Note: the PDK is modified. The flow below ran on ASAP7 with modified .lib files, in which the cells' delays, pin capacitances and power were randomly rescaled. The results are therefore not those of the original ASAP7. The other PDK files (.lef, .gds, wire RC) are unchanged.

<file path="src/rtl/execute_stage_param.sv">
// execute_stage_param: register file + ALU execute stage with valid/ready, immediate mode, shift-add MUL, halt; ports clk/reset, in_valid/in_ready, opcode/am/rd/rs1/rs2/imm/s_r_amount in, result/out_valid/flags/illegal_op/halted out
module execute_stage_param #(
  parameter int DATA_W = 8,
  parameter int REG_ADDR_W = 3,
  parameter int SHAMT_W = 3
) (
  input  logic                  clk,
  input  logic                  reset,
  input  logic                  in_valid,
  output logic                  in_ready,
  input  logic [4:0]            opcode,
  input  logic                  am,
  input  logic [REG_ADDR_W-1:0] rd,
  input  logic [REG_ADDR_W-1:0] rs1,
  input  logic [REG_ADDR_W-1:0] rs2,
  input  logic [DATA_W-1:0]     imm,
  input  logic [SHAMT_W-1:0]    s_r_amount,
  output logic [2*DATA_W-1:0]   result,
  output logic                  out_valid,
  output logic                  zero_flag,
  output logic                  carry_flag,
  output logic                  ac_flag,
  output logic                  parity_flag,
  output logic                  illegal_op,
  output logic                  halted
);
  localparam int NREG = 1 << REG_ADDR_W;
  localparam int CW = $clog2(DATA_W + 1);
  localparam logic [4:0] OP_NOP = 5'b00000, OP_ADD = 5'b00001, OP_SUB = 5'b00010,
    OP_AND = 5'b00011, OP_OR = 5'b00100, OP_XOR = 5'b00101, OP_NOT = 5'b00110,
    OP_MOV = 5'b00111, OP_MUL = 5'b01000, OP_SHL = 5'b01001, OP_SHR = 5'b01010,
    OP_ROL = 5'b01011, OP_INC = 5'b01100, OP_CMP = 5'b01101, OP_HLT = 5'b11111;
  typedef enum logic {IDLE, MULS} state_t;
  state_t state_q, state_d;
  logic [DATA_W-1:0] regs_q [NREG];
  logic [2*DATA_W-1:0] result_q, mcand_q, acc_q, acc_d;
  logic [DATA_W-1:0] mplier_q, op_a, op_b, rd_val, alu_val;
  logic [REG_ADDR_W-1:0] mul_rd_q;
  logic [CW-1:0] cnt_q;
  logic [DATA_W:0] sum, dif, shl, shr;
  logic zero_q, carry_q, ac_q, parity_q, out_valid_q, illegal_q, halted_q;
  logic accept, last, alu_c, alu_ac, legal, wb, upd;
  always_ff @(posedge clk) state_q <= reset ? IDLE : state_d;
  always_comb state_d = state_q == IDLE ? ((accept && opcode == OP_MUL) ? MULS : IDLE)
                                        : (last ? IDLE : MULS);
  always_comb in_ready = state_q == IDLE && !halted_q;
  assign accept = in_valid && in_ready;
  assign last = cnt_q == CW'(DATA_W - 1);
  assign acc_d = acc_q + (mplier_q[0] ? mcand_q : '0);
  always_comb begin
    op_a = regs_q[rs1];
    op_b = am ? imm : regs_q[rs2];
    rd_val = regs_q[rd];
    sum = {1'b0, op_a} + {1'b0, op_b};
    dif = {1'b0, op_a} - {1'b0, op_b};
    // extra guard bit catches the last bit shifted out; amount 0 leaves it 0
    shl = {1'b0, op_a} << s_r_amount;
    shr = {op_a, 1'b0} >> s_r_amount;
    alu_val = '0;
    alu_c = 1'b0;
    alu_ac = 1'b0;
    legal = 1'b1;
    wb = 1'b1;
    upd = 1'b1;
    case (opcode)
      OP_ADD: begin
        alu_val = sum[DATA_W-1:0];
        alu_c = sum[DATA_W];
        alu_ac = (5'(op_a[3:0]) + 5'(op_b[3:0])) > 5'd15;
      end
      OP_SUB, OP_CMP: begin
        alu_val = dif[DATA_W-1:0];
        alu_c = dif[DATA_W];
        alu_ac = op_a[3:0] < op_b[3:0];
        wb = opcode == OP_SUB;
      end
      OP_AND: alu_val = op_a & op_b;
      OP_OR:  alu_val = op_a | op_b;
      OP_XOR: alu_val = op_a ^ op_b;
      OP_NOT: alu_val = ~op_a;
      OP_MOV: alu_val = op_b;
      OP_SHL: begin
        alu_val = shl[DATA_W-1:0];
        alu_c = shl[DATA_W];
      end
      OP_SHR: begin
        alu_val = shr[DATA_W:1];
        alu_c = shr[0];
      end
      OP_ROL: alu_val = (op_a << s_r_amount) | (op_a >> (DATA_W - int'(s_r_amount)));
      OP_INC: begin
        alu_val = rd_val + DATA_W'(1);
        alu_c = &rd_val;
        alu_ac = &rd_val[3:0];
      end
      OP_NOP, OP_MUL, OP_HLT: begin
        wb = 1'b0;
        upd = 1'b0;
      end
      default: begin
        legal = 1'b0;
        wb = 1'b0;
        upd = 1'b0;
      end
    endcase
  end
  always_ff @(posedge clk) begin
    if (reset) begin
      for (int i = 0; i < NREG; i++) regs_q[i] <= '0;
      result_q <= '0;
      {zero_q, carry_q, ac_q, parity_q} <= '0;
      {out_valid_q, illegal_q, halted_q} <= '0;
      {acc_q, mcand_q, mplier_q, mul_rd_q, cnt_q} <= '0;
    end else begin
      out_valid_q <= 1'b0;
      illegal_q <= 1'b0;
      if (accept) begin
        out_valid_q <= opcode != OP_MUL;
        illegal_q <= !legal;
        if (opcode == OP_HLT) halted_q <= 1'b1;
        if (opcode == OP_MUL) begin
          // operands latched here so later register writes cannot disturb the product
          mcand_q <= {{DATA_W{1'b0}}, op_a};
          mplier_q <= op_b;
          acc_q <= '0;
          cnt_q <= '0;
          mul_rd_q <= rd;
        end
        if (wb) regs_q[rd] <= alu_val;
        if (upd) begin
          result_q <= {{DATA_W{1'b0}}, alu_val};
          zero_q <= alu_val == '0;
          carry_q <= alu_c;
          ac_q <= alu_ac;
          parity_q <= ~^alu_val;
        end
      end else if (state_q == MULS) begin
        acc_q <= acc_d;
        mcand_q <= mcand_q << 1;
        mplier_q <= mplier_q >> 1;
        cnt_q <= cnt_q + CW'(1);
        if (last) begin
          regs_q[mul_rd_q] <= acc_d[DATA_W-1:0];
          result_q <= acc_d;
          zero_q <= acc_d == '0;
          carry_q <= |acc_d[2*DATA_W-1:DATA_W];
          ac_q <= 1'b0;
          parity_q <= ~^acc_d[DATA_W-1:0];
          out_valid_q <= 1'b1;
        end
      end
    end
  end
  assign result = result_q;
  assign out_valid = out_valid_q;
  assign zero_flag = zero_q;
  assign carry_flag = carry_q;
  assign ac_flag = ac_q;
  assign parity_flag = parity_q;
  assign illegal_op = illegal_q;
  assign halted = halted_q;
endmodule

</file>
<file path="config.mk">
export PLATFORM = asap7
export DESIGN_NAME = execute_stage_param
export DESIGN_NICKNAME = d
export VERILOG_FILES = /design/src/rtl/execute_stage_param.sv
export SDC_FILE = /design/constraint.sdc
export NUM_CORES = 1
export LEC_CHECK = 0
export BC_NLDM_LIB_FILES = /design/modified/asap7sc7p5t_AO_RVT_FF_nldm_211120.lib /design/modified/asap7sc7p5t_INVBUF_RVT_FF_nldm_220122.lib /design/modified/asap7sc7p5t_OA_RVT_FF_nldm_211120.lib /design/modified/asap7sc7p5t_SIMPLE_RVT_FF_nldm_211120.lib /design/modified/asap7sc7p5t_SEQ_RVT_FF_nldm_220123.lib
export BUFFER_PORTS_ARGS = -buffer_cell BUFx4_ASAP7_75t_R
export CORE_ASPECT_RATIO = 2
export CORE_MARGIN = 1.2
export CORE_UTILIZATION = 51
export CORNER = BC
export CTS_CLUSTER_SIZE = 14
export DETAILED_ROUTE_END_ITERATION = 10
export PLACE_DENSITY = 0.68
export SYNTH_ARGS = -nofsm -noshare
export SYNTH_HDL_FRONTEND = slang
export SYNTH_SLANG_ARGS = --single-unit
export TNS_END_PERCENT = 50
</file>
<file path="constraint.sdc">
# times in ps, capacitances in fF
create_clock -name clk -period 1490 [get_ports clk]
set_input_delay 223.5 -clock clk [delete_from_list [all_inputs] [get_ports clk]]
set_output_delay 223.5 -clock clk [all_outputs]
set_load 0.5 [all_outputs]
</file>
<file path="asap7_excerpts/config.mk">
# Excerpt of asap7/config.mk
# The design's config.mk overrides what is set with ?=.
export DONT_USE_CELLS          = *x1p*_ASAP7* *xp*_ASAP7*
export DONT_USE_CELLS          += SDF* ICG*
export IO_PLACER_H             ?= M4
export IO_PLACER_V             ?= M5
export MIN_ROUTING_LAYER       ?= M2
export MIN_CLK_ROUTING_LAYER   ?= M4
export MAX_ROUTING_LAYER       ?= M7
</file>
<file path="asap7_excerpts/tech.lef">
# Excerpt of asap7/lef/asap7_tech_1x_201209.lef
LAYER M1
  TYPE ROUTING ;
  DIRECTION VERTICAL ;
  PITCH 0.036 ;
  WIDTH 0.018 ;
END M1
LAYER M2
  TYPE ROUTING ;
  DIRECTION HORIZONTAL ;
  WIDTH 0.018 ;
  PITCH 0.045 0.036 ;
END M2
LAYER M3
  TYPE ROUTING ;
  DIRECTION VERTICAL ;
  PITCH 0.036 ;
  WIDTH 0.018 ;
END M3
LAYER M4
  TYPE ROUTING ;
  DIRECTION HORIZONTAL ;
  PITCH 0.048 ;
  WIDTH 0.024 ;
END M4
LAYER M5
  TYPE ROUTING ;
  DIRECTION VERTICAL ;
  PITCH 0.048 ;
  WIDTH 0.024 ;
END M5
LAYER M6
  TYPE ROUTING ;
  DIRECTION HORIZONTAL ;
  PITCH 0.064 ;
  WIDTH 0.032 ;
END M6
LAYER M7
  TYPE ROUTING ;
  DIRECTION VERTICAL ;
  PITCH 0.064 ;
  WIDTH 0.032 ;
  TYPE ROUTING ;
  DIRECTION VERTICAL ;
END M7
# Excerpt of asap7/lef/asap7sc7p5t_28_R_1x_220121a.lef
SITE asap7sc7p5t
  CLASS CORE ;
  SIZE 0.054 BY 0.270 ;
END asap7sc7p5t
</file>
<file path="asap7_excerpts/setRC.tcl">
# Excerpt of asap7/setRC.tcl
# Resistance in kohm and capacitance in fF, per um of wire. Final timing uses extracted values instead.
set_layer_rc -layer M2 -resistance 4.62311E-02 -capacitance 1.84542E-01
set_layer_rc -layer M3 -resistance 3.63251E-02 -capacitance 1.53955E-01
set_layer_rc -layer M4 -resistance 2.03083E-02 -capacitance 1.89434E-01
set_layer_rc -layer M5 -resistance 1.93005E-02 -capacitance 1.71593E-01
set_layer_rc -layer M6 -resistance 1.18619E-02 -capacitance 1.76146E-01
set_layer_rc -layer M7 -resistance 1.25311E-02 -capacitance 1.47030E-01
set_wire_rc -signal -resistance 3.23151E-02 -capacitance 1.73323E-01
set_wire_rc -clock -resistance 5.13971E-02 -capacitance 1.44549E-01
</file>
<file path="asap7_excerpts/modified/cells.lib">
/* Modified .lib (not the original ASAP7 values) */
/* Excerpt of the modified library that the flow read. Cells: for some kinds of gate, the type with
   the most total area after synthesis of the first run. It also covers part of the worst setup path
   after layout of the first run. Delay tables are given for some arcs of that path, cut to the rows
   and columns near its slews and loads. Of an arc's conditions, only those that set its delay on
   the path are kept. Further tables are examples, with their first few index points only. All files
   have the units and conditions of the first. Other cells, attributes and tables are omitted. */
/* /design/modified/asap7sc7p5t_AO_RVT_FF_nldm_211120.lib (modified) */
library (asap7sc7p5t_AO_RVT_FF_nldm_211120) {
  delay_model : table_lookup;
  capacitive_load_unit (1,ff);
  leakage_power_unit : "1pW";
  time_unit : "1ps";
  voltage_unit : "1V";
  nom_voltage : 0.77;
  lu_table_template (delay_template_7x7_x1) {
    variable_1 : input_net_transition;
    variable_2 : total_output_net_capacitance;
  }
  power_lut_template (power_template_7x7_x1) {
    variable_1 : input_transition_time;
    variable_2 : total_output_net_capacitance;
  }
  cell (AO21x1_ASAP7_75t_R) {
    area : 0.08748;
    leakage_power () {
      value : 63.1516;
    }
    pin (Y) {
      direction : output;
      function : "(A1 * A2) + (B)";
      max_capacitance : 46.08;
      internal_power () {
        related_pin : "B";
        when : "(!A1 * !A2)";
        rise_power (power_template_7x7_x1) {
          index_1 ("5, 10");
          index_2 ("0.72, 1.44");
          values ( \
            "0.134528, 0.140857", \
            "0.128069, 0.133276" \
          );
        }
      }
    }
    pin (A1) {
      direction : input;
      capacitance : 0.502206;
      rise_capacitance : 0.502206;
      fall_capacitance : 0.495394;
    }
    pin (A2) {
      direction : input;
      capacitance : 0.51368;
      rise_capacitance : 0.51368;
      fall_capacitance : 0.513541;
    }
    pin (B) {
      direction : input;
      capacitance : 0.513915;
      rise_capacitance : 0.507723;
      fall_capacitance : 0.513915;
    }
  }
  cell (AO22x1_ASAP7_75t_R) {
    area : 0.13122;
    pin (Y) {
      direction : output;
      function : "(A1 * A2) + (B1 * B2)";
      max_capacitance : 46.08;
      timing () {
        related_pin : "B2";
        timing_sense : positive_unate;
        timing_type : combinational;
        when : "(!A1 * A2 * B1)";
        cell_fall (delay_template_7x7_x1) {
          index_1 ("10, 20");
          index_2 ("0.72, 1.44, 2.88");
          values ( \
            "31.4867, 35.4863, 42.2674", \
            "36.6658, 40.6045, 47.3627" \
          );
        }
      }
    }
    pin (A1) {
      direction : input;
      capacitance : 0.336248;
      rise_capacitance : 0.336248;
      fall_capacitance : 0.336058;
    }
    pin (A2) {
      direction : input;
      capacitance : 0.365385;
      rise_capacitance : 0.3609;
      fall_capacitance : 0.365385;
    }
    pin (B1) {
      direction : input;
      capacitance : 0.355984;
      rise_capacitance : 0.355984;
      fall_capacitance : 0.351778;
    }
    pin (B2) {
      direction : input;
      capacitance : 0.377564;
      rise_capacitance : 0.377564;
      fall_capacitance : 0.377097;
    }
  }
}
/* /design/modified/asap7sc7p5t_INVBUF_RVT_FF_nldm_220122.lib (modified) */
library (asap7sc7p5t_INVBUF_RVT_FF_nldm_211120) {
  lu_table_template (delay_template_7x7_x1) {
    variable_1 : input_net_transition;
    variable_2 : total_output_net_capacitance;
  }
  cell (BUFx2_ASAP7_75t_R) {
    area : 0.0729;
    leakage_power () {
      value : 129.598;
    }
    pin (Y) {
      direction : output;
      function : "A";
      max_capacitance : 92.16;
    }
    pin (A) {
      direction : input;
      capacitance : 0.605894;
      rise_capacitance : 0.605894;
      fall_capacitance : 0.605541;
    }
  }
  cell (BUFx4_ASAP7_75t_R) {
    area : 0.10206;
    pin (Y) {
      direction : output;
      function : "A";
      max_capacitance : 184.32;
      timing () {
        related_pin : "A";
        timing_sense : positive_unate;
        timing_type : combinational;
        cell_fall (delay_template_7x7_x1) {
          index_1 ("5, 10");
          index_2 ("46.08, 92.16");
          values ( \
            "90.6201, 142.73", \
            "93.6683, 145.766" \
          );
        }
      }
    }
    pin (A) {
      direction : input;
      capacitance : 0.611064;
      rise_capacitance : 0.611064;
      fall_capacitance : 0.610563;
    }
  }
  cell (INVx1_ASAP7_75t_R) {
    area : 0.04374;
    leakage_power () {
      value : 28.0499;
    }
    pin (Y) {
      direction : output;
      function : "!A";
      max_capacitance : 46.08;
      timing () {
        related_pin : "A";
        timing_sense : negative_unate;
        timing_type : combinational;
        cell_rise (delay_template_7x7_x1) {
          index_1 ("80, 160, 320");
          index_2 ("2.88, 5.76");
          values ( \
            "55.1245, 78.6983", \
            "74.6021, 106.768", \
            "102.564, 145.015" \
          );
        }
      }
    }
    pin (A) {
      direction : input;
      capacitance : 0.533298;
      rise_capacitance : 0.533269;
      fall_capacitance : 0.533298;
    }
  }
}
/* /design/modified/asap7sc7p5t_OA_RVT_FF_nldm_211120.lib (modified) */
library (asap7sc7p5t_OA_RVT_FF_nldm_211120) {
  lu_table_template (delay_template_7x7_x1) {
    variable_1 : input_net_transition;
    variable_2 : total_output_net_capacitance;
  }
  power_lut_template (power_template_7x7_x1) {
    variable_1 : input_transition_time;
    variable_2 : total_output_net_capacitance;
  }
  cell (OA211x2_ASAP7_75t_R) {
    area : 0.11664;
    pin (Y) {
      direction : output;
      function : "(A1 * B * C) + (A2 * B * C)";
      max_capacitance : 92.16;
      timing () {
        related_pin : "B";
        timing_sense : positive_unate;
        timing_type : combinational;
        when : "(A1 * !A2 * C)";
        cell_rise (delay_template_7x7_x1) {
          index_1 ("10, 20");
          index_2 ("1.44, 2.88");
          values ( \
            "27.9363, 31.7571", \
            "30.7759, 34.5974" \
          );
        }
      }
    }
    pin (A1) {
      direction : input;
      capacitance : 0.579048;
      rise_capacitance : 0.574204;
      fall_capacitance : 0.579048;
    }
    pin (A2) {
      direction : input;
      capacitance : 0.610348;
      rise_capacitance : 0.609972;
      fall_capacitance : 0.610348;
    }
    pin (B) {
      direction : input;
      capacitance : 0.467608;
      rise_capacitance : 0.467608;
      fall_capacitance : 0.460411;
    }
    pin (C) {
      direction : input;
      capacitance : 0.478569;
      rise_capacitance : 0.478569;
      fall_capacitance : 0.469882;
    }
  }
  cell (OA21x2_ASAP7_75t_R) {
    area : 0.10206;
    leakage_power () {
      value : 92.3465;
    }
    pin (Y) {
      direction : output;
      function : "(A1 * B) + (A2 * B)";
      max_capacitance : 92.16;
      internal_power () {
        related_pin : "B";
        when : "(!A1 * A2)";
        rise_power (power_template_7x7_x1) {
          index_1 ("5, 10, 20");
          index_2 ("1.44, 2.88");
          values ( \
            "0.24321, 0.254465", \
            "0.236601, 0.24711", \
            "0.231274, 0.238794" \
          );
        }
      }
    }
    pin (A1) {
      direction : input;
      capacitance : 0.661642;
      rise_capacitance : 0.652828;
      fall_capacitance : 0.661642;
    }
    pin (A2) {
      direction : input;
      capacitance : 0.693884;
      rise_capacitance : 0.693884;
      fall_capacitance : 0.69381;
    }
    pin (B) {
      direction : input;
      capacitance : 0.680863;
      rise_capacitance : 0.680863;
      fall_capacitance : 0.6733;
    }
  }
}
/* /design/modified/asap7sc7p5t_SIMPLE_RVT_FF_nldm_211120.lib (modified) */
library (asap7sc7p5t_SIMPLE_RVT_FF_nldm_250407) {
  lu_table_template (delay_template_7x7) {
    variable_1 : input_net_transition;
    variable_2 : total_output_net_capacitance;
  }
  cell (AND2x2_ASAP7_75t_R) {
    area : 0.08748;
    cell_leakage_power : 108.754;
    leakage_power () {
      value : 108.754;
    }
    pin (Y) {
      direction : output;
      function : "(A * B)";
      max_capacitance : 92.16;
    }
    pin (A) {
      direction : input;
      capacitance : 0.463732;
      rise_capacitance : 0.463732;
      fall_capacitance : 0.454474;
    }
    pin (B) {
      direction : input;
      capacitance : 0.473149;
      rise_capacitance : 0.472434;
      fall_capacitance : 0.473149;
    }
  }
  cell (AND3x1_ASAP7_75t_R) {
    area : 0.08748;
    pin (Y) {
      direction : output;
      function : "(A * B * C)";
      max_capacitance : 46.08;
      timing () {
        related_pin : "C";
        timing_sense : positive_unate;
        timing_type : combinational;
        cell_rise (delay_template_7x7) {
          index_1 ("5, 10, 20");
          index_2 ("0.72, 1.44");
          values ( \
            "28.7858, 33.1622", \
            "29.9107, 34.2792", \
            "31.9244, 36.3075" \
          );
        }
      }
    }
    pin (A) {
      direction : input;
      capacitance : 0.535724;
      rise_capacitance : 0.534986;
      fall_capacitance : 0.535724;
    }
    pin (B) {
      direction : input;
      capacitance : 0.502207;
      rise_capacitance : 0.502207;
      fall_capacitance : 0.493046;
    }
    pin (C) {
      direction : input;
      capacitance : 0.529242;
      rise_capacitance : 0.529242;
      fall_capacitance : 0.519452;
    }
  }
  cell (FAx1_ASAP7_75t_R) {
    area : 0.20412;
    pin (CON) {
      direction : output;
      function : "(!A * !B) + (!A * !CI) + (!B * !CI)";
      max_capacitance : 46.08;
    }
    pin (SN) {
      direction : output;
      function : "(A * B * !CI) + (A * !B * CI) + (!A * B * CI) + (!A * !B * !CI)";
      max_capacitance : 46.08;
      timing () {
        related_pin : "CI";
        timing_sense : non_unate;
        timing_type : combinational;
        cell_rise (delay_template_7x7) {
          index_1 ("20, 40, 80");
          index_2 ("0.72, 1.44, 2.88");
          values ( \
            "39.8579, 52.2143, 76.2054", \
            "45.3871, 59.0127, 84.0281", \
            "53.1974, 68.7162, 96.6439" \
          );
        }
      }
    }
    pin (A) {
      direction : input;
      capacitance : 1.79809;
      rise_capacitance : 1.79809;
      fall_capacitance : 1.79643;
    }
    pin (B) {
      direction : input;
      capacitance : 1.97294;
      rise_capacitance : 1.97006;
      fall_capacitance : 1.97294;
    }
    pin (CI) {
      direction : input;
      capacitance : 1.45314;
      rise_capacitance : 1.45116;
      fall_capacitance : 1.45314;
    }
  }
  cell (MAJx2_ASAP7_75t_R) {
    area : 0.13122;
    cell_leakage_power : 133.707;
    leakage_power () {
      value : 133.707;
    }
    pin (Y) {
      direction : output;
      function : "(A * B) + (A * C) + (B * C)";
      max_capacitance : 92.16;
    }
    pin (A) {
      direction : input;
      capacitance : 0.580878;
      rise_capacitance : 0.580878;
      fall_capacitance : 0.580609;
    }
    pin (B) {
      direction : input;
      capacitance : 1.10062;
      rise_capacitance : 1.09089;
      fall_capacitance : 1.10062;
    }
    pin (C) {
      direction : input;
      capacitance : 0.947813;
      rise_capacitance : 0.945569;
      fall_capacitance : 0.947813;
    }
  }
  cell (NAND2x1_ASAP7_75t_R) {
    area : 0.08748;
    cell_leakage_power : 87.6274;
    leakage_power () {
      value : 87.6274;
    }
    pin (Y) {
      direction : output;
      function : "(!A) + (!B)";
      max_capacitance : 46.08;
      timing () {
        related_pin : "A";
        timing_sense : negative_unate;
        timing_type : combinational;
        cell_rise (delay_template_7x7) {
          index_1 ("20, 40, 80, 160");
          index_2 ("1.44, 2.88, 5.76");
          values ( \
            "21.5956, 27.5831, 38.8843", \
            "28.7717, 36.5732, 49.2303", \
            "39.2008, 49.4759, 66.027", \
            "54.8123, 68.3399, 90.003" \
          );
        }
      }
    }
    pin (A) {
      direction : input;
      capacitance : 0.863184;
      rise_capacitance : 0.863184;
      fall_capacitance : 0.836248;
    }
    pin (B) {
      direction : input;
      capacitance : 0.86444;
      rise_capacitance : 0.863152;
      fall_capacitance : 0.86444;
    }
  }
  cell (NOR2x1_ASAP7_75t_R) {
    area : 0.08748;
    cell_leakage_power : 34.4047;
    leakage_power () {
      value : 34.4047;
    }
    pin (Y) {
      direction : output;
      function : "(!A * !B)";
      max_capacitance : 46.08;
      timing () {
        related_pin : "A";
        timing_sense : negative_unate;
        timing_type : combinational;
        cell_rise (delay_template_7x7) {
          index_1 ("5, 10");
          index_2 ("0.72, 1.44, 2.88");
          values ( \
            "12.2873, 15.7083, 22.3993", \
            "14.4944, 18.0246, 24.7491" \
          );
        }
      }
    }
    pin (A) {
      direction : input;
      capacitance : 1.08944;
      rise_capacitance : 1.05275;
      fall_capacitance : 1.08944;
    }
    pin (B) {
      direction : input;
      capacitance : 1.10419;
      rise_capacitance : 1.10419;
      fall_capacitance : 1.10223;
    }
  }
  cell (OR3x1_ASAP7_75t_R) {
    area : 0.08748;
    cell_leakage_power : 57.5173;
    leakage_power () {
      value : 57.5173;
    }
    pin (Y) {
      direction : output;
      function : "(A) + (B) + (C)";
      max_capacitance : 46.08;
      timing () {
        related_pin : "C";
        timing_sense : positive_unate;
        timing_type : combinational;
        cell_fall (delay_template_7x7) {
          index_1 ("5, 10, 20, 40");
          index_2 ("1.44, 2.88, 5.76, 11.52");
          values ( \
            "36.1506, 43.0507, 55.0081, 77.1557", \
            "37.5817, 44.48, 56.4461, 78.6001", \
            "40.321, 47.2225, 59.199, 81.3742", \
            "44.5903, 51.6911, 63.8369, 86.0967" \
          );
        }
      }
    }
    pin (A) {
      direction : input;
      capacitance : 0.62101;
      rise_capacitance : 0.62101;
      fall_capacitance : 0.619844;
    }
    pin (B) {
      direction : input;
      capacitance : 0.582528;
      rise_capacitance : 0.571387;
      fall_capacitance : 0.582528;
    }
    pin (C) {
      direction : input;
      capacitance : 0.613955;
      rise_capacitance : 0.601505;
      fall_capacitance : 0.613955;
    }
  }
  cell (XNOR2x2_ASAP7_75t_R) {
    area : 0.16038;
    cell_leakage_power : 175.976;
    leakage_power () {
      value : 175.976;
    }
    pin (Y) {
      direction : output;
      function : "(A * B) + (!A * !B)";
      max_capacitance : 92.16;
    }
    pin (A) {
      direction : input;
      capacitance : 1.158;
      rise_capacitance : 1.15114;
      fall_capacitance : 1.158;
    }
    pin (B) {
      direction : input;
      capacitance : 1.08534;
      rise_capacitance : 1.08534;
      fall_capacitance : 0.982492;
    }
  }
  cell (XOR2x2_ASAP7_75t_R) {
    area : 0.16038;
    pin (Y) {
      direction : output;
      function : "(A * !B) + (!A * B)";
      max_capacitance : 92.16;
      timing () {
        related_pin : "A";
        timing_sense : non_unate;
        timing_type : combinational;
        cell_rise (delay_template_7x7) {
          index_1 ("20, 40, 80");
          index_2 ("1.44, 2.88");
          values ( \
            "33.6167, 36.8292", \
            "38.2941, 41.4812", \
            "45.1548, 48.3506" \
          );
        }
      }
    }
    pin (A) {
      direction : input;
      capacitance : 1.06553;
      rise_capacitance : 0.983029;
      fall_capacitance : 1.06553;
    }
    pin (B) {
      direction : input;
      capacitance : 1.15746;
      rise_capacitance : 1.15746;
      fall_capacitance : 1.15046;
    }
  }
}
/* /design/modified/asap7sc7p5t_SEQ_RVT_FF_nldm_220123.lib (modified) */
library (asap7sc7p5t_SEQ_RVT_FF_nldm_220123) {
  lu_table_template (delay_template_7x7) {
    variable_1 : input_net_transition;
    variable_2 : total_output_net_capacitance;
  }
  power_lut_template (passive_power_template_7x1) {
    variable_1 : input_transition_time;
  }
  cell (DFFHQNx1_ASAP7_75t_R) {
    area : 0.2916;
    leakage_power () {
      value : 111.517;
    }
    pin (QN) {
      direction : output;
      function : "IQN";
      max_capacitance : 46.08;
      timing () {
        related_pin : "CLK";
        timing_sense : non_unate;
        timing_type : rising_edge;
        cell_rise (delay_template_7x7) {
          index_1 ("5, 10, 20");
          index_2 ("0.72, 1.44, 2.88");
          values ( \
            "59.4086, 65.2717, 74.8579", \
            "62.1769, 67.97, 77.5671", \
            "66.6894, 72.556, 82.1404" \
          );
        }
      }
    }
    pin (CLK) {
      direction : input;
      capacitance : 0.396728;
      rise_capacitance : 0.393261;
      fall_capacitance : 0.396728;
      internal_power () {
        when : "(!D * !QN)";
        fall_power (passive_power_template_7x1) {
          index_1 ("5, 10");
          values ( \
            "0.781034, 0.774729" \
          );
        }
      }
    }
    pin (D) {
      direction : input;
      capacitance : 0.472226;
      rise_capacitance : 0.472226;
      fall_capacitance : 0.470635;
    }
    ff (IQN,IQNN) {
      clocked_on : "CLK";
      next_state : "!D";
    }
  }
}
</file>
# results with the modified .lib
The excerpt's cells in the synthesized netlist of the first run
Instances and area: DFFHQNx1 (number 135, area of all instances 39.366 µm²); OA21x2 (number 131, area of all instances 13.370 µm²); AO21x1 (number 139, area of all instances 12.160 µm²); NAND2x1 (number 118, area of all instances 10.323 µm²); OA211x2 (number 87, area of all instances 10.148 µm²); OR3x1 (number 94, area of all instances 8.223 µm²); XNOR2x2 (number 45, area of all instances 7.217 µm²); AND2x2 (number 79, area of all instances 6.911 µm²); NOR2x1 (number 72, area of all instances 6.299 µm²); BUFx2 (number 85, area of all instances 6.196 µm²); INVx1 (number 115, area of all instances 5.030 µm²); AND3x1 (number 56, area of all instances 4.899 µm²); MAJx2 (number 17, area of all instances 2.231 µm²); XOR2x2 (number 12, area of all instances 1.925 µm²); AO22x1 (number 10, area of all instances 1.312 µm²); FAx1 (number 4, area of all instances 0.816 µm²); types not in the excerpt (37) (number 274, area of all instances 35.721 µm²); total (number 1473, area of all instances 172.146 µm²).

Worst setup path after layout of the first run, arc by arc
Extracted parasitics: loads include the wires, and delays are computed at the effective capacitance, not at the whole load.

Path type: input to register. Arrival at the input port: 223.5 ps.

Arc by arc: BUFx4 (timing arc A -> Y, edges fall -> fall, input wire delay 0.0 ps, input transition 0.1 ps, fanout 59, load capacitance 52.22 fF, cell delay 86.3 ps, output arrival 309.8 ps); INVx1 (timing arc A -> Y, edges fall -> rise, input wire delay 14.4 ps, input transition 154.8 ps, fanout 6, load capacitance 5.42 fF, cell delay 101.0 ps, output arrival 425.2 ps); AO211x2 (timing arc A2 -> Y, edges rise -> rise, input wire delay 0.3 ps, input transition 128.8 ps, fanout 2, load capacitance 1.30 fF, cell delay 61.6 ps, output arrival 487.1 ps); OA211x2 (timing arc B -> Y, edges rise -> rise, input wire delay 0.1 ps, input transition 18.1 ps, fanout 2, load capacitance 1.82 fF, cell delay 31.2 ps, output arrival 518.4 ps); AOI21x1 (timing arc A2 -> Y, edges rise -> fall, input wire delay 0.1 ps, input transition 16.9 ps, fanout 4, load capacitance 3.86 fF, cell delay 25.0 ps, output arrival 543.5 ps); NAND2x1 (timing arc A -> Y, edges fall -> rise, input wire delay 0.2 ps, input transition 49.3 ps, fanout 1, load capacitance 1.54 fF, cell delay 31.8 ps, output arrival 575.4 ps); FAx1 (timing arc CI -> CON, edges rise -> fall, input wire delay 0.1 ps, input transition 34.1 ps, fanout 2, load capacitance 2.20 fF, cell delay 34.7 ps, output arrival 610.2 ps); FAx1 (timing arc CI -> SN, edges fall -> rise, input wire delay 0.2 ps, input transition 51.4 ps, fanout 1, load capacitance 0.61 fF, cell delay 45.5 ps, output arrival 655.9 ps); INVx1 (timing arc A -> Y, edges rise -> fall, input wire delay 0.0 ps, input transition 41.8 ps, fanout 1, load capacitance 0.45 fF, cell delay 15.4 ps, output arrival 671.4 ps); AO22x1 (timing arc B2 -> Y, edges fall -> fall, input wire delay 0.0 ps, input transition 19.6 ps, fanout 1, load capacitance 0.62 fF, cell delay 35.9 ps, output arrival 707.3 ps); AO221x1 (timing arc C -> Y, edges fall -> fall, input wire delay 0.0 ps, input transition 16.5 ps, fanout 1, load capacitance 0.58 fF, cell delay 39.2 ps, output arrival 746.6 ps); OR5x1 (timing arc D -> Y, edges fall -> fall, input wire delay 0.0 ps, input transition 16.8 ps, fanout 1, load capacitance 0.67 fF, cell delay 53.2 ps, output arrival 799.8 ps); OR3x1 (timing arc C -> Y, edges fall -> fall, input wire delay 0.0 ps, input transition 17.5 ps, fanout 5, load capacitance 4.64 fF, cell delay 53.4 ps, output arrival 853.3 ps); XOR2x2 (timing arc A -> Y, edges fall -> rise, input wire delay 0.9 ps, input transition 46.9 ps, fanout 2, load capacitance 1.43 fF, cell delay 39.4 ps, output arrival 893.6 ps); AND3x1 (timing arc C -> Y, edges rise -> rise, input wire delay 0.1 ps, input transition 11.5 ps, fanout 1, load capacitance 0.90 fF, cell delay 31.3 ps, output arrival 925.0 ps); AO211x2 (timing arc C -> Y, edges rise -> rise, input wire delay 0.1 ps, input transition 17.4 ps, fanout 2, load capacitance 1.58 fF, cell delay 33.6 ps, output arrival 958.7 ps); AO21x1 (timing arc A2 -> Y, edges rise -> rise, input wire delay 0.1 ps, input transition 17.4 ps, fanout 1, load capacitance 0.66 fF, cell delay 25.8 ps, output arrival 984.5 ps); OA211x2 (timing arc B -> Y, edges rise -> rise, input wire delay 0.1 ps, input transition 12.8 ps, fanout 1, load capacitance 0.57 fF, cell delay 26.4 ps, output arrival 1011.0 ps).

Arrival: 1011.1 ps. Required time: 1591.4 ps. Setup slack: 580.3 ps.

# results with the modified .lib
==> metrics.csv, run 1 <==
metric;value;unit
status;completed;
yosysUniqueCellTypes;53;
initial_core_util;0.520;
cts-buffers-inserted;17;
grt_pass1_vias;12387;
cp-startpoint;rs2[0];
avgViaCountPerCell;8.50;
fin_util;0.552;
critPathMaxFanout;59;
antenna_cells;0;
cp_top_family;compound AO/OA/AOI/OAI gates;
yosysSeqAreaShare;0.229;
drt-m2-wl;1.47;mm
min_path_type;reg2reg;
ys_seq_elements;135;
yosys.area_share.simple;0.270;
switchingPower;119;uW
yosysTopAreaCell;DFFHQNx1;
ys.flop_type;DFFHQNx1;
post-synth-top-count-cell;AO21x1;
final-setup-viol-count;0;
tightestPinTransition;266;ps
peakVddDrop;1.12;mV
synth_top_area_frac;0.229;
gp_congestion;0.623;
first_pass_iters;4;
clock_path_buffers;2;
hp-start;cnt_q[3]$_SDFFE_PP0P_;
final_antenna_net_count;0;
cts_resized;0;
portBuffers;52;
setup_tns;0;ps
power.density;2330;nW/um2
routed-wl-m4;326;um
root_buffer;BUFx8;
cp_data_arrival_time;1011;ps
drt_iter0_markers;387;
p_clk_frac;0.409;
worst-setup-path-type;in2reg;
wl;5.02;mm
async_reset_ff_frac;0;
tritoncts;done;
synth_area_per_cell;0.117;um2
fmax;1.10;GHz
crit_path_end_kind;register;
cts.sinks;135;
grt-ovfl-total;0;
die_y;28.4;um
slew_viol_final;0;
hold_violations;0;
cp_data_required_time;1591;ps
ioPinCount;53;
synth_cells;1473;
die_area;437;um2
route.detailed.drc;0;
intPower;308;uW
dp_hpwl;3.88;mm
synthAdderAreaFrac;0.0177;
seqPwrFrac;0.353;
r2r_start;mplier_q[0]$_SDFFE_PP0P_;
ctsHoldBuffers;0;
yosys.area_share.xor_xnor;0.0531;
combPwrFrac;0.239;
clkLatencyLatePin;125;ps
synth_warnings;1;
max-slew-margin-rel;0.170;
vias;14067;
switching_share;0.278;
slowest_stage;INVx1;
worst-path-buf-inv;3;
synthTopCellsByArea;DFFHQNx1, OA21x2, AO21x1;
setup_slack;580;ps
num_rows;95;
grt_pass1_wl;7.30;mm
start_kind;primary input;
track_usage;0.136;
cts_post_setup_buffers_inserted;0;
final_nets;1485;
grt_max_degree;64;
wire_per_inst;3.03;um
layout-drive-gt1-share;0.376;
rsz0062_at_grt;no;
yosys-top-cells-count;AO21x1, DFFHQNx1, OA21x2, NAND2x1, INVx1;
htree_levels;4;
fp.dieW;15.4;um
pre_cts_ws;468;ps
slowest_delay;101;ps
crit_chain;BUFx4 -> INVx1 -> AO211x2 -> OA211x2 -> AOI21x1 -> NAND2x1 -> FAx1 -> FAx1 -> INVx1 -> AO22x1 -> AO221x1 -> OR5x1 -> OR3x1 -> XOR2x2 -> AND3x1 -> AO211x2 -> AO21x1 -> OA211x2;
synth_compound_area_frac;0.353;
synth_comb_area_leader;compound AO/OA/AOI/OAI gates;
min_period_over_period;0.611;
synth_area;172;um2
leakage;123;nW
synth_nets;1506;
period_needed;910;ps
fin_skew;11.2;ps
route.m3.wl;2.96;mm
core-area;331;um2
syn2layout_area_growth;6.23;%
drv_cap;0;
clk_pin_slew_worst_paths;20;ps
==> worst register-to-register path, stage by stage, from the launching register on <==
cell,delay [ps]
DFFHQNx2,166
OR3x1,74
AND3x1,32
OA21x2,20
OA33x2,38
OR3x1,45
AO22x1,47
AO21x1,37
MAJx2,30
OA22x2,31
FAx1,74
INVx1,28
AND4x1,42
AND3x1,36
AND4x1,51
OA21x2,29
==> final timing paths <==
kind,endpoint,cells past startpoint,slack (ps)
hold / removal,cnt_q[3]$_SDFFE_PP0P_,1,70
setup / recovery,parity_flag$_SDFFE_PP0P_,18,580
setup reg to reg,zero_flag$_SDFFE_PP0P_,15,690
hold reg to reg,cnt_q[3]$_SDFFE_PP0P_,1,70
==> layer usage <==
layer,up-vias,track usage,part of all wire
M5,2,0.0487,0.049
M3,885,0.342,0.59
M6,2,0,0
M4,127,0.0221,0.065
M7,-,0.00296,0.0024
M2,7836,0.233,0.29
M1,5215,-,-
==> kinds of logic (layout without fill, tap and decap cells) <==
logic type,count (synthesis),in the layout
flip-flops,135,135
adder cells (fa/ha/maj),21,21
XOR/XNOR,57,57
AND/OR/NAND/NOR,514,514
AO/OA/AOI/OAI,531,531
buffers and inverters,215,206
==> sequential cells by signal, indices dropped and copies added (netlist names), 3 cells and up <==
name / flops
mul_rd_q: 3
acc_q: 16
result: 16
mcand_q: 16
mplier_q: 8
cnt_q: 4
regs_q: 64
==> per-stage QoR <==
step | hold WS (ps) | cells | instance area (um2) | power [mW]
after detailed placement | 68.9 | 1623 | 175 | 0.257
after global routing | 71.3 | 1654 | 183 | 0.434
final | 70.1 | 1654 | 183 | 0.427
after global placement | 66.5 | 1623 | 175 | 0.256
after CTS | 69.7 | 1654 | 183 | 0.425
after floorplan | 64.9 | 1473 | 172 | 0.242
==> cells in the final DEF, fill, tap and decap left out, drive strengths merged, types with 9 or more instances in the layout <==
cell type	count
OAI22	12
OA211	87
MAJ	17
AOI22	9
INV	126
OAI21	46
AND2	81
AND3	57
AO221	17
BUF	78
NAND2	118
OR4	15
XNOR2	45
OA21	131
OR2	44
AOI21	20
AND4	11
XOR2	12
DFFHQN	135
OR3	95
AOI211	12
NOR2	73
AO22	11
AO33	9
AO21	141
==> power by group through the flow <==
stage                     registers [mW]  logic (mW)  clock network, mW
after detailed placement           0.157       0.100                  0
final                              0.151       0.102              0.174
after floorplan                    0.156      0.0853                  0
after global routing               0.151       0.104              0.179
after global placement             0.157      0.0995                  0
after CTS                          0.151       0.100              0.174
==> cell type report <==
class	instances	area (um2)
Clock buffer	23	6.33
Clock inverter	8	1.08
Fill cell	1829	148
Inverter	120	5.50
Multi-Input combinational cell	1123	119
Sequential cell	135	39.4
Tap cell	190	5.54
Timing Repair Buffer	55	5.63
Note: power is estimated with default switching activity, not from simulation.
==> run 2: changes to the inputs <==
PLACE_DENSITY = 0.71   (was 0.68)
clock period = 770 ps   (was 1490 ps; I/O delays follow)
# results with the modified .lib
==> run 2 against run 1 <==
Net effect: clock skew up 0.78 ps; worst hold slack worse by 45 ps; die area is the same; critical path depth decreased by 1; cell count grew 4.1%; clock power increased by 120%; first-iteration DRC count down 4.1%; combinational power increased by 100%; power up 110%; via count grew 2.2%.
==> metrics.csv, run 2 (synthesized netlist as in run 1, its figures left out) <==
metric;value;unit;change
fillers;1804;;-1.4%
cp_data_arrival_time;845;ps;-166 ps
cts.sinks;135;;unchanged
track_usage;0.134;;-0.00168
final_antenna_net_count;0;;unchanged
intPower;644;uW;+110%
fp.dieW;15.4;um;unchanged
start_kind;register;;
whs_path_depth;2;;+1
root_buffer;BUFx8;;
layout-drive-gt1-share;0.407;;+0.0316
fin_util;0.576;;+0.0231
htree_levels;4;;unchanged
final-setup-viol-count;0;;unchanged
min_period_over_period;0.961;;
p_clk_frac;0.435;;+0.026
finalNonFillerCells;1722;;+4.1%
cp_top_family;simple AND/OR/NAND/NOR gates;;
grt_pass1_wl;7.25;mm;-0.62%
grt_pass1_vias;13005;;+5.0%
crit_cells;17;;-1
leakage;133;nW;+8.2%
hold_violations;0;;unchanged
power.density;4630;nW/um2;+98%
wire_per_inst;2.87;um;-5.5%
clkLatencyLatePin;128;ps;+3 ps
gp_congestion;0.639;;+2.5%
critPathMaxFanout;29;;-51%
r2r_cells;17;;+2
portBuffers;52;;unchanged
final_nets;1552;;+4.5%
avgViaCountPerCell;8.35;;-1.8%
period_needed;740;ps;
wl;4.94;mm;-1.7%
ff2ff_setup_slack;30;ps;-660 ps
rr_endpoint;zero_flag$_SDFFE_PP0P_;;
worst-path-buf-inv;2;;-1
final_common_cell;AO21x1;;
max-slew-margin-rel;0.267;;+0.0966
die_area;437;um2;unchanged
rsz0062_at_grt;no;;
slowest_delay;106;ps;+5 ps
cp_data_required_time;875;ps;-716 ps
initial_core_util;0.520;;unchanged
cts-buffers-inserted;17;;unchanged
slew_viol_final;0;;unchanged
ctsHoldBuffers;0;;unchanged
die_y;28.4;um;unchanged
cts_post_setup_buffers_inserted;0;;unchanged
clk_pin_slew_worst_paths;21;ps;about the same
ioPinCount;53;;unchanged
num_rows;95;;unchanged
core-area;331;um2;unchanged
vias;14377;;+2.2%
seqPwrFrac;0.330;;-0.023
combPwrFrac;0.235;;-0.004
tightestPinTransition;235;ps;-30.9 ps
min_path_type;in2reg;;
dp_hpwl;3.94;mm;+1.5%
crit_chain;BUFx6f -> OA21x2 -> INVx1 -> AND2x2 -> NAND2x1 -> OR3x1 -> AO22x1 -> AO21x1 -> MAJx2 -> OA22x2 -> FAx1 -> XNOR2x2 -> XNOR2x2 -> AND4x1 -> AND3x1 -> AND4x1 -> OA21x2;;
fmax;1.35;GHz;
cts_resized;0;;unchanged
clock_path_buffers;2;;unchanged
hp-start;reset;;
largest_register;regs_q;;
peakVddDrop;2.14;mV;+91%
drv_cap;0;;unchanged
switching_share;0.270;;-0.00808
dp_cells;1690;;+4.1%
switchingPower;238;uW;+100%
largest_reg_flops;64;;unchanged
crit_path_end_kind;register;;
worst-setup-path-type;reg2reg;;
syn2layout_area_growth;10.7;%;
r2r_start;mplier_q[0]$_SDFFE_PP0P_;;
setup_tns;0;ps;unchanged
layout_common_cells;AO21x1, DFFHQNx1, OA21x2, NAND2x1, INVx1;;
grt_max_degree;45;;-30%
fin_skew;12.0;ps;+0.778 ps
first_pass_iters;4;;unchanged
holdPathEnd;mcand_q[10]$_SDFFE_PP0P_;;
slowest_stage;DFFHQNx2;;
antenna_cells;0;;unchanged
drt_iter0_markers;371;;-4.1%
route.detailed.drc;0;;unchanged
tritoncts;done;;
grt-ovfl-total;0;;unchanged
status;completed;;
## run 2: cell count changes in the layout (fill, tap and decap cells not counted), moves of 2 or more
| cell | previous run | this run |
|---|---|---|
| BUFx3 | 2 | 67 |
| INVx1 | 115 | 110 |
| INVx2 | 4 | 8 |
| BUFx24 | 1 | 4 |
| BUFx5 | 3 | 1 |
| BUFx6f | 1 | 3 |
| CKINVDCx6p67 | 0 | 2 |
| INVx4 | 2 | 0 |
## run 2: layout make-up
| cell class | instances | area, um2 | area share |
|---|---|---|---|
| multi-input combinational | 1123 | 120 | 0.627 |
| tap | 190 | 5.54 | 0.0291 |
| inverter | 120 | 5.55 | 0.0292 |
| clock buffer | 24 | 7.41 | 0.0389 |
| sequential | 135 | 39.4 | 0.207 |
| clock inverter | 8 | 1.49 | 0.00781 |
| timing repair buffer | 122 | 11.6 | 0.0609 |
## run 2: metal layers
layer | up-vias | GRT usage | routed length, um
M6 | 2 | 0 | 0
M7 | - | 0 | 0
M4 | 194 | 0.0229 | 343
M1 | 5349 | - | -
M5 | 2 | 0.0641 | 324
M3 | 884 | 0.337 | 2900
M2 | 7946 | 0.217 | 1370
## run 2: worst register-to-register path, stage by stage, from the launching register on
cell	delay (ps)
DFFHQNx2	106
BUFx6f	66
OA21x2	55
INVx1	13
AND2x2	31
NAND2x1	10
OR3x1	40
AO22x1	46
AO21x1	37
MAJx2	30
OA22x2	31
FAx1	28
XNOR2x2	38
XNOR2x2	30
AND4x1	38
AND3x1	38
AND4x1	53
OA21x2	30
## run 2: how the worst max path moves through the flow
stage                                         from                  endpoint  slack [ps]
after floorplan                             rs1[0]  parity_flag$_SDFFE_PP0P_         0.1
after global placement                      rs1[0]  parity_flag$_SDFFE_PP0P_         -22
after global routing      mplier_q[0]$_SDFFE_PP0P_    zero_flag$_SDFFE_PP0P_          20
final                     mplier_q[0]$_SDFFE_PP0P_    zero_flag$_SDFFE_PP0P_          30
after CTS                 mplier_q[0]$_SDFFE_PP0P_    zero_flag$_SDFFE_PP0P_          39
after detailed placement                    rs1[0]  parity_flag$_SDFFE_PP0P_         -32
## run 2: metrics by stage
step | hold WS [ps] | total power, mW | setup WS (ps) | instance area (um2)
2_1_floorplan | 64.9 | 0.468 | 0.118 | 172
3_3_place_gp | 66.7 | 0.505 | -21.5 | 182
4_1_cts | 20.3 | 0.881 | 38.7 | 191
3_5_place_dp | 69.0 | 0.507 | -31.5 | 182
5_1_grt | 22.9 | 0.898 | 20.3 | 191
6_report | 25.5 | 0.881 | 29.8 | 191
## run 2: power groups by stage
stage	sequential (mW)	clock (mW)	combinational, mW
2_1_floorplan	0.302	0	0.166
3_3_place_gp	0.303	0	0.202
3_5_place_dp	0.303	0	0.204
4_1_cts	0.291	0.386	0.205
5_1_grt	0.291	0.394	0.213
6_report	0.291	0.383	0.207
